`src/rtl/vga_display_adapter.sv`:
```
// VGA display adapter: 640x480@60 timing from gpu_clk, 2x-doubled reads from a 320x240x4 frame
// buffer, 4-bit index to 12-bit RGB. Define VGA_PALETTE_EN for the CGA palette, else grayscale.
module vga_display_adapter #(
  parameter int CLK_DIV  = 2,
  parameter int H_ACTIVE = 640,
  parameter int H_FP     = 16,
  parameter int H_SYNC   = 96,
  parameter int H_BP     = 48,
  parameter int V_ACTIVE = 480,
  parameter int V_FP     = 10,
  parameter int V_SYNC   = 2,
  parameter int V_BP     = 33,
  parameter int FB_WIDTH = 320
) (
  input  logic        gpu_clk,
  input  logic        rst,
  output logic [16:0] vga_pixel_addr,
  input  logic [3:0]  vga_pixel_data,
  output logic        vga_hsync,
  output logic        vga_vsync,
  output logic [3:0]  vga_r,
  output logic [3:0]  vga_g,
  output logic [3:0]  vga_b,
  output logic        vga_frame_start
);

  localparam int H_TOTAL = H_ACTIVE + H_FP + H_SYNC + H_BP;
  localparam int V_TOTAL = V_ACTIVE + V_FP + V_SYNC + V_BP;
  localparam int DIV_W   = (CLK_DIV > 1) ? $clog2(CLK_DIV) : 1;

  // Flag bundle order in the delay line: {active, hs_n, vs_n, fs}
  localparam logic [3:0] FLAGS_IDLE = 4'b0110;

  logic [DIV_W-1:0] div_cnt_r;
  logic [9:0]       h_r;
  logic [9:0]       v_r;
  logic             tick_s;
  logic             h_last_s;
  logic             v_last_s;
  logic             active_s;
  logic             hs_n_s;
  logic             vs_n_s;
  logic             fs_s;
  logic [16:0]      y_ext_s;
  logic [16:0]      x_ext_s;
  logic [16:0]      addr_s;
  logic [3:0]       flags_d1_r;
  logic [3:0]       flags_d2_r;
  logic [11:0]      rgb_s;

  function automatic logic [11:0] map_color(input logic [3:0] idx);
`ifdef VGA_PALETTE_EN
    logic [11:0] rgb;
    case (idx)
      4'h0:    rgb = 12'h000;
      4'h1:    rgb = 12'h00A;
      4'h2:    rgb = 12'h0A0;
      4'h3:    rgb = 12'h0AA;
      4'h4:    rgb = 12'hA00;
      4'h5:    rgb = 12'hA0A;
      4'h6:    rgb = 12'hA50;
      4'h7:    rgb = 12'hAAA;
      4'h8:    rgb = 12'h555;
      4'h9:    rgb = 12'h55F;
      4'hA:    rgb = 12'h5F5;
      4'hB:    rgb = 12'h5FF;
      4'hC:    rgb = 12'hF55;
      4'hD:    rgb = 12'hF5F;
      4'hE:    rgb = 12'hFF5;
      4'hF:    rgb = 12'hFFF;
      default: rgb = 12'h000;
    endcase
    return rgb;
`else
    return {idx, idx, idx};
`endif
  endfunction

  assign tick_s   = (div_cnt_r == DIV_W'(CLK_DIV - 1));
  assign h_last_s = (h_r == 10'(H_TOTAL - 1));
  assign v_last_s = (v_r == 10'(V_TOTAL - 1));

  // Pixel-tick divider and raster counters; the whole frame wraps on a single tick
  always_ff @(posedge gpu_clk) begin
    if (rst) begin
      div_cnt_r <= DIV_W'(0);
      h_r       <= 10'd0;
      v_r       <= 10'd0;
    end else if (tick_s) begin
      div_cnt_r <= DIV_W'(0);
      if (h_last_s) begin
        h_r <= 10'd0;
        v_r <= v_last_s ? 10'd0 : v_r + 10'd1;
      end else begin
        h_r <= h_r + 10'd1;
      end
    end else begin
      div_cnt_r <= div_cnt_r + DIV_W'(1);
    end
  end

  assign active_s = (h_r < 10'(H_ACTIVE)) && (v_r < 10'(V_ACTIVE));
  assign hs_n_s   = !((h_r >= 10'(H_ACTIVE + H_FP)) && (h_r < 10'(H_ACTIVE + H_FP + H_SYNC)));
  assign vs_n_s   = !((v_r >= 10'(V_ACTIVE + V_FP)) && (v_r < 10'(V_ACTIVE + V_FP + V_SYNC)));
  assign fs_s     = (h_r == 10'd0) && (v_r == 10'd0) && (div_cnt_r == DIV_W'(0));
  assign y_ext_s  = {8'd0, v_r[9:1]};
  assign x_ext_s  = {8'd0, h_r[9:1]};

  // Doubled source address; the default 320 stride avoids a multiplier
  always_comb begin
    addr_s = 17'd0;
    if (active_s) begin
      if (FB_WIDTH == 320) begin
        addr_s = (y_ext_s << 8) + (y_ext_s << 6) + x_ext_s;
      end else begin
        addr_s = (y_ext_s * 17'(FB_WIDTH)) + x_ext_s;
      end
    end else begin
      addr_s = 17'd0;
    end
  end

  always_comb begin
    rgb_s = 12'd0;
    if (flags_d2_r[3]) begin
      rgb_s = map_color(vga_pixel_data);
    end else begin
      rgb_s = 12'd0;
    end
  end

  // Three-stage pipeline: address, frame buffer read, colour/sync output
  always_ff @(posedge gpu_clk) begin
    if (rst) begin
      vga_pixel_addr  <= 17'd0;
      flags_d1_r      <= FLAGS_IDLE;
      flags_d2_r      <= FLAGS_IDLE;
      vga_hsync       <= 1'b1;
      vga_vsync       <= 1'b1;
      vga_frame_start <= 1'b0;
      vga_r           <= 4'd0;
      vga_g           <= 4'd0;
      vga_b           <= 4'd0;
    end else begin
      vga_pixel_addr  <= addr_s;
      flags_d1_r      <= {active_s, hs_n_s, vs_n_s, fs_s};
      flags_d2_r      <= flags_d1_r;
      vga_hsync       <= flags_d2_r[2];
      vga_vsync       <= flags_d2_r[1];
      vga_frame_start <= flags_d2_r[0];
      vga_r           <= rgb_s[11:8];
      vga_g           <= rgb_s[7:4];
      vga_b           <= rgb_s[3:0];
    end
  end

endmodule
```
`config.mk`:
```
export PLATFORM = asap7
export DESIGN_NAME = vga_display_adapter
export DESIGN_NICKNAME = d
export VERILOG_FILES = /design/src/rtl/vga_display_adapter.sv
export SDC_FILE = /design/constraint.sdc
export NUM_CORES = 1
export LEC_CHECK = 0
export ABC_AREA = 1
export BUFFER_PORTS_ARGS = -buffer_cell BUFx2_ASAP7_75t_R
export CAP_MARGIN = 20
export CORE_AREA = 1 1 11.5 11.7
export CORNER = TC
export DETAILED_ROUTE_END_ITERATION = 10
export DIE_AREA = 0 0 12.5 12.7
export HOLD_SLACK_MARGIN = 12.0
export SETUP_SLACK_MARGIN = 40.0
export SYNTH_ARGS = -nofsm -noshare
export SYNTH_HDL_FRONTEND = slang
export SYNTH_SLANG_ARGS = --single-unit
```
`constraint.sdc`:
```
# times in ps, capacitances in fF
create_clock -name gpu_clk -period 716 [get_ports gpu_clk]
set_input_delay 143.2 -clock gpu_clk [delete_from_list [all_inputs] [get_ports gpu_clk]]
set_output_delay 143.2 -clock gpu_clk [all_outputs]
set_load 1 [all_outputs]
```
Word level (Yosys, flattened, before mapping). Index checks and enable logic that the tools add are counted.

Logic and storage cells: 41. Register bits after elaboration: 53. Input bits: 6. Output and inout port bits: 32.

Order comparisons: 6. Reduce and logical (&&, ||, !) cells: 13. Bitwise operators: 3. Equal/unequal tests: 2. Multiplexer cells: 2. Add/subtract/negate cells: 5.

Operator list (number): adder 10 x 1 -> 10 bit, second input constant (2); == test 10 bit, second input constant (2); zero test 10 bit (2); less-than comparator 10 bit, second input constant (2); less-than comparator 10 x 9 -> 1 bit, second input constant (2); 2-to-1 mux 10 bit (2); adder 17 x 15 -> 17 bit (1); adder 17 x 9 -> 17 bit (1); greater-or-equal comparator 10 bit, second input constant (1); greater-or-equal comparator 10 x 9 -> 1 bit, second input constant (1); OR reduction 2 bit (3); logical AND 1 bit (5); NOT 1 bit (3); zero test 1 bit (2); AND reduction 2 bit (1); adder 1 bit, second input constant (1).

Logic depth before layout (Yosys ltp).
Depth in word-level cells: 4. Depth in mapped cells: 13. Mapped depth without buffers: 12.

Worst setup path after synthesis. OpenSTA, ideal clock, no wires.

Path kind: reg2reg. Start: reg v_r[5]. End: reg vga_pixel_addr[15]. Buffers on the path: 1. Data arrival time: 334.5 ps. Required time: 695.7 ps. Slack: 361.1 ps. Period minus slack after synthesis: 354.9 ps. Cell stages (with the launch flop): 10. Library setup time: 20.3 ps. Cells stage by stage: DFFHQNx1 > BUFx3 > INVx1 > FAx1 > INVx1 > AOI21x1 > NAND2x1 > OAI21x1 > AND2x2 > NOR2x1.

Word-level cells in the longest chain between the ends: 4. Elaborated cells on any way between the ends: 6. Classes of those cells: 2 x add/sub; 1 x order compare; 1 x bitwise; 2 x reduce/logical.

Ends and longest elaborated chain: from (decl) (RTL line 36) `logic [9:0] v_r;`; from (signal assigned) (RTL line 93) `v_r <= v_last_s ? 10'd0 : v_r + 10'd1;`; branches (longest 4 deep; another with adder 17 x 15 -> 17 bit); to (signal assigned) (RTL line 145) `vga_pixel_addr <= addr_s;`; to (decl) (RTL line 17) `output logic [16:0] vga_pixel_addr,`.

Parallel ways; which one is timed is not known. A chain may end at the register's enable or synchronous reset.

Final worst setup path.
Start: reg v_r[3]. End: reg vga_pixel_addr[14].

The elaborated chain is that of the path after synthesis.

==> summary.md <==
| Metric | Value |
|---|---|
| Comb power frac | roughly 4.3% |
| Die Span Y | 12.7 um |
| Top post-synthesis cells by area | DFFHQNx1, NOR2x1, INVx1, AOI21x1, OAI21x1 |
| Post-synth top flop | DFFHQNx1 |
| Top cells by count, synth | INVx1, DFFHQNx1, NOR2x1 |
| Row Count | 39 |
| Post-synthesis cell count | 330 |
| Hold Buf Count CTS | 0 |
| Post-CTS Setup Bufs | 0 |
| Sum of negative setup slack | 0 ps |
| Drt pass-1 iters | 3 |
| Peak VDD IR | 1.56 mV |
| Fin. Hold Viols | 0 |
| Post-Syn Nets | 341 |
| Leading cell type by number of instances after synthesis | INVx1 |
| Initial Util | 37.2% |
| DIE WIDTH | 12.5 um |
| Worst Slack Setup Final | 306 ps |
| Critical path capture point type | flop |
| YS warnings | 1 |
| Setup WS pre-CTS | 307 ps |
| Status | finished, final reports clean |
| Max Cap Viol | 0 |
| Nets@finish | 363 |
| Sw frac | 23.4% |
| Synth Register Bits | 53 |
| # DRC | 0 |
| Cell Int Power | 0.000115 W |
| PD cells | between 3000 and 4000 nW/um2 |
| Unrepaired setup endpoints after global routing | false |
| First-pass GRT wire length | about 1100 um |
| DR WL/cell | 1.42 um |
| Final setup fails | 0 |
| Reg power frac | 59.4% |
| Clk sinks | 53 |
| Post-Syn Area per Cell | approximately 0.12 um2 |
| Clock transition at path regs | 51 ps |
| Clock skew | 6.20 ps |
| CP Data Arrival Time | 455 ps |
| Period minus WS final | 410 ps |
| CORE AREA | 110 um2 |
| Worst-skew pair later-pin latency | 61 ps |
| Layout area overhead | 10.9% |
| Largest net degree at the start of global routing | 19 |
| Final ANT Viol Nets | 0 |
| Slew Limit Headroom | 43.7% |
| Post_cts resized | 0 |
| Drt total wl | 612 um |
| Num CTS Buffers | 5 |
| Static Leak | 40.8 nW |
| Detailed Route Iter0 Violations | 42 |
| Vias | 2449 |
| CP Launch Type | flop |
| H-Tree Depth | 2 |
| GRT Total Usage | 5.03% |
| Total die area | 159 um2 |
| Clock power frac | a little over a third |
| GPL Wtd Cong | 0.526 |
| Required time of the critical path | about 760 ps |
| Share of the synthesized area in the top cell type | 37.8% |
| Worst Hold Class | reg2reg |
| Max Slew Vio Count | 0 |
| P_sw | 0.0000352 W |
| Hpwl dp | 481 um |
| Netlist cell types | 28 |
| Post-synth ARST share | 0% |
| Longest Clk Path Bufs | 2 |
| F_max | ~2.4 GHz |
| Sequential fraction of the synthesis area | 37.8% |
| CTS Root Cell | BUFx2 |
| Ratio of cells with drive above 1 in the final layout | 25.5% |
| Final Cycle Share | about 57% |
| Crit-path max FO | 8 |
| Antenna cells | 0 |
| Vias in the first global route | roughly 2300 |
| Worst Tran Pin Value | 180 ps |
| Fill cells | ~560 |
| Congestion Overflow GR | 0 |
| Post-Synthesis Cell Area | roughly 41 um2 |
| Crit path kind | reg2reg |
| I/O Buffers | 37 |
| Io pins | 38 |
| Vias per inst | 5.68 |
| CTS tree | done |
| Cell taking the most area after synthesis | DFFHQNx1 |
[path summary, 6_finish.rpt]
path | start | endpoint | slack [ps] | depth (start not counted)
worst max-delay path | v_r[3] | vga_pixel_addr[14] | 306 | 10
worst min-delay path | flags_d1_r[1] | flags_d2_r[1] | 39 | 1
worst max register to register | v_r[3] | vga_pixel_addr[14] | 306 | 10
worst min register to register | flags_d1_r[1] | flags_d2_r[1] | 39 | 1
[cells by family after synthesis]
logic type	Yosys count	synth area share (%)
and+or+nand+nor	125	29.8
buffers and inverters	86	11.4
DFF	53	37.8
AOI/OAI and AO/OA	49	13.7
xor gates and xnor gates	12	4.71
adders and majority gates	5	2.50
[per-layer routing]
metal / GRT usage (%) / up-vias / wire (um)
M7: 0 / - / 0
M6: 0 / 0 / 0
M5: 1.80 / 2 / 18
M4: 1.62 / 18 / 51
M3: 9.19 / 103 / 272
M2: 12.2 / 1279 / 268
M1: - / 1047 / -
[per-stage QoR]
stage	std cells	hold WS, ps	area [um2]	util [%]	total power, W
after CTS	431	40.1	45.3	41.3	0.000152
final	431	39.5	45.3	41.3	0.000150
after global routing	431	40.8	45.3	41.3	0.000155
after floorplan	330	45.7	40.8	-	0.0000987
after global placement	423	45.8	44.0	40.1	0.0000998
after detailed placement	423	46.1	44.0	40.1	0.0000998
[state kept, by name, summed over array words and instances (netlist names)]
name and cells:
vga_hsync 1, v_r 10, flags_d2_r 4, vga_b 4
div_cnt_r 1, h_r 10, vga_vsync 1, vga_frame_start 1
flags_d1_r 4, vga_pixel_addr 17
[area by class of cell]
| type | count | area [um2] | share of cell area, % |
|---|---|---|---|
| Multi-Input combinational cell | 191 | 20.7 | 45.8 |
| Timing Repair Buffer | 37 | 2.70 | 5.96 |
| Inverter | 64 | 2.87 | 6.34 |
| Clock buffer | 7 | 0.919 | 2.03 |
| Clock inverter | 1 | 0.321 | 0.709 |
| Sequential cell | 53 | 15.5 | 34.1 |
| Tap cell | 78 | 2.27 | 5.02 |
[cells in the final DEF (no fill, tap or decap)]
cell,count
NAND2x1,26
INVx2,5
AND4x1,5
NAND2x2,4
OA21x2,4
XNOR2x2,4
AND3x1,18
AND3x4,2
OR4x1,3
XOR2x2,8
INVx1,59
AO21x1,3
AND2x2,10
CKINVDCx5p33,1
AND5x1,4
OR2x2,1
OR3x1,10
NOR2x1,33
NOR2x2,7
AOI21x1,21
BUFx24,1
OAI21x1,20
BUFx4f,1
NAND3x1,1
DFFHQNx1,53
BUFx2,42
AOI22x1,1
FAx1,5
NOR3x1,1
[worst max-delay path, cell delays in order, from the launching register on]
cell      delay (ps)
DFFHQNx1          95
FAx1             101
NAND2x1           49
FAx1              25
INVx1             20
NOR2x1            17
NAND2x1           26
AOI21x1           21
NOR2x1            15
NAND2x1           11
AOI21x1           12
[power groups by stage]
stage	sequential [W]	clock [W]	combinational, W
after floorplan	0.0000927	0	0.00000602
after global placement	0.0000933	0	0.00000649
after detailed placement	0.0000933	0	0.00000652
after CTS	0.0000893	0.0000560	0.00000654
after global routing	0.0000894	0.0000583	0.00000686
final	0.0000893	0.0000546	0.00000643
(Power assumes the default switching activity.)
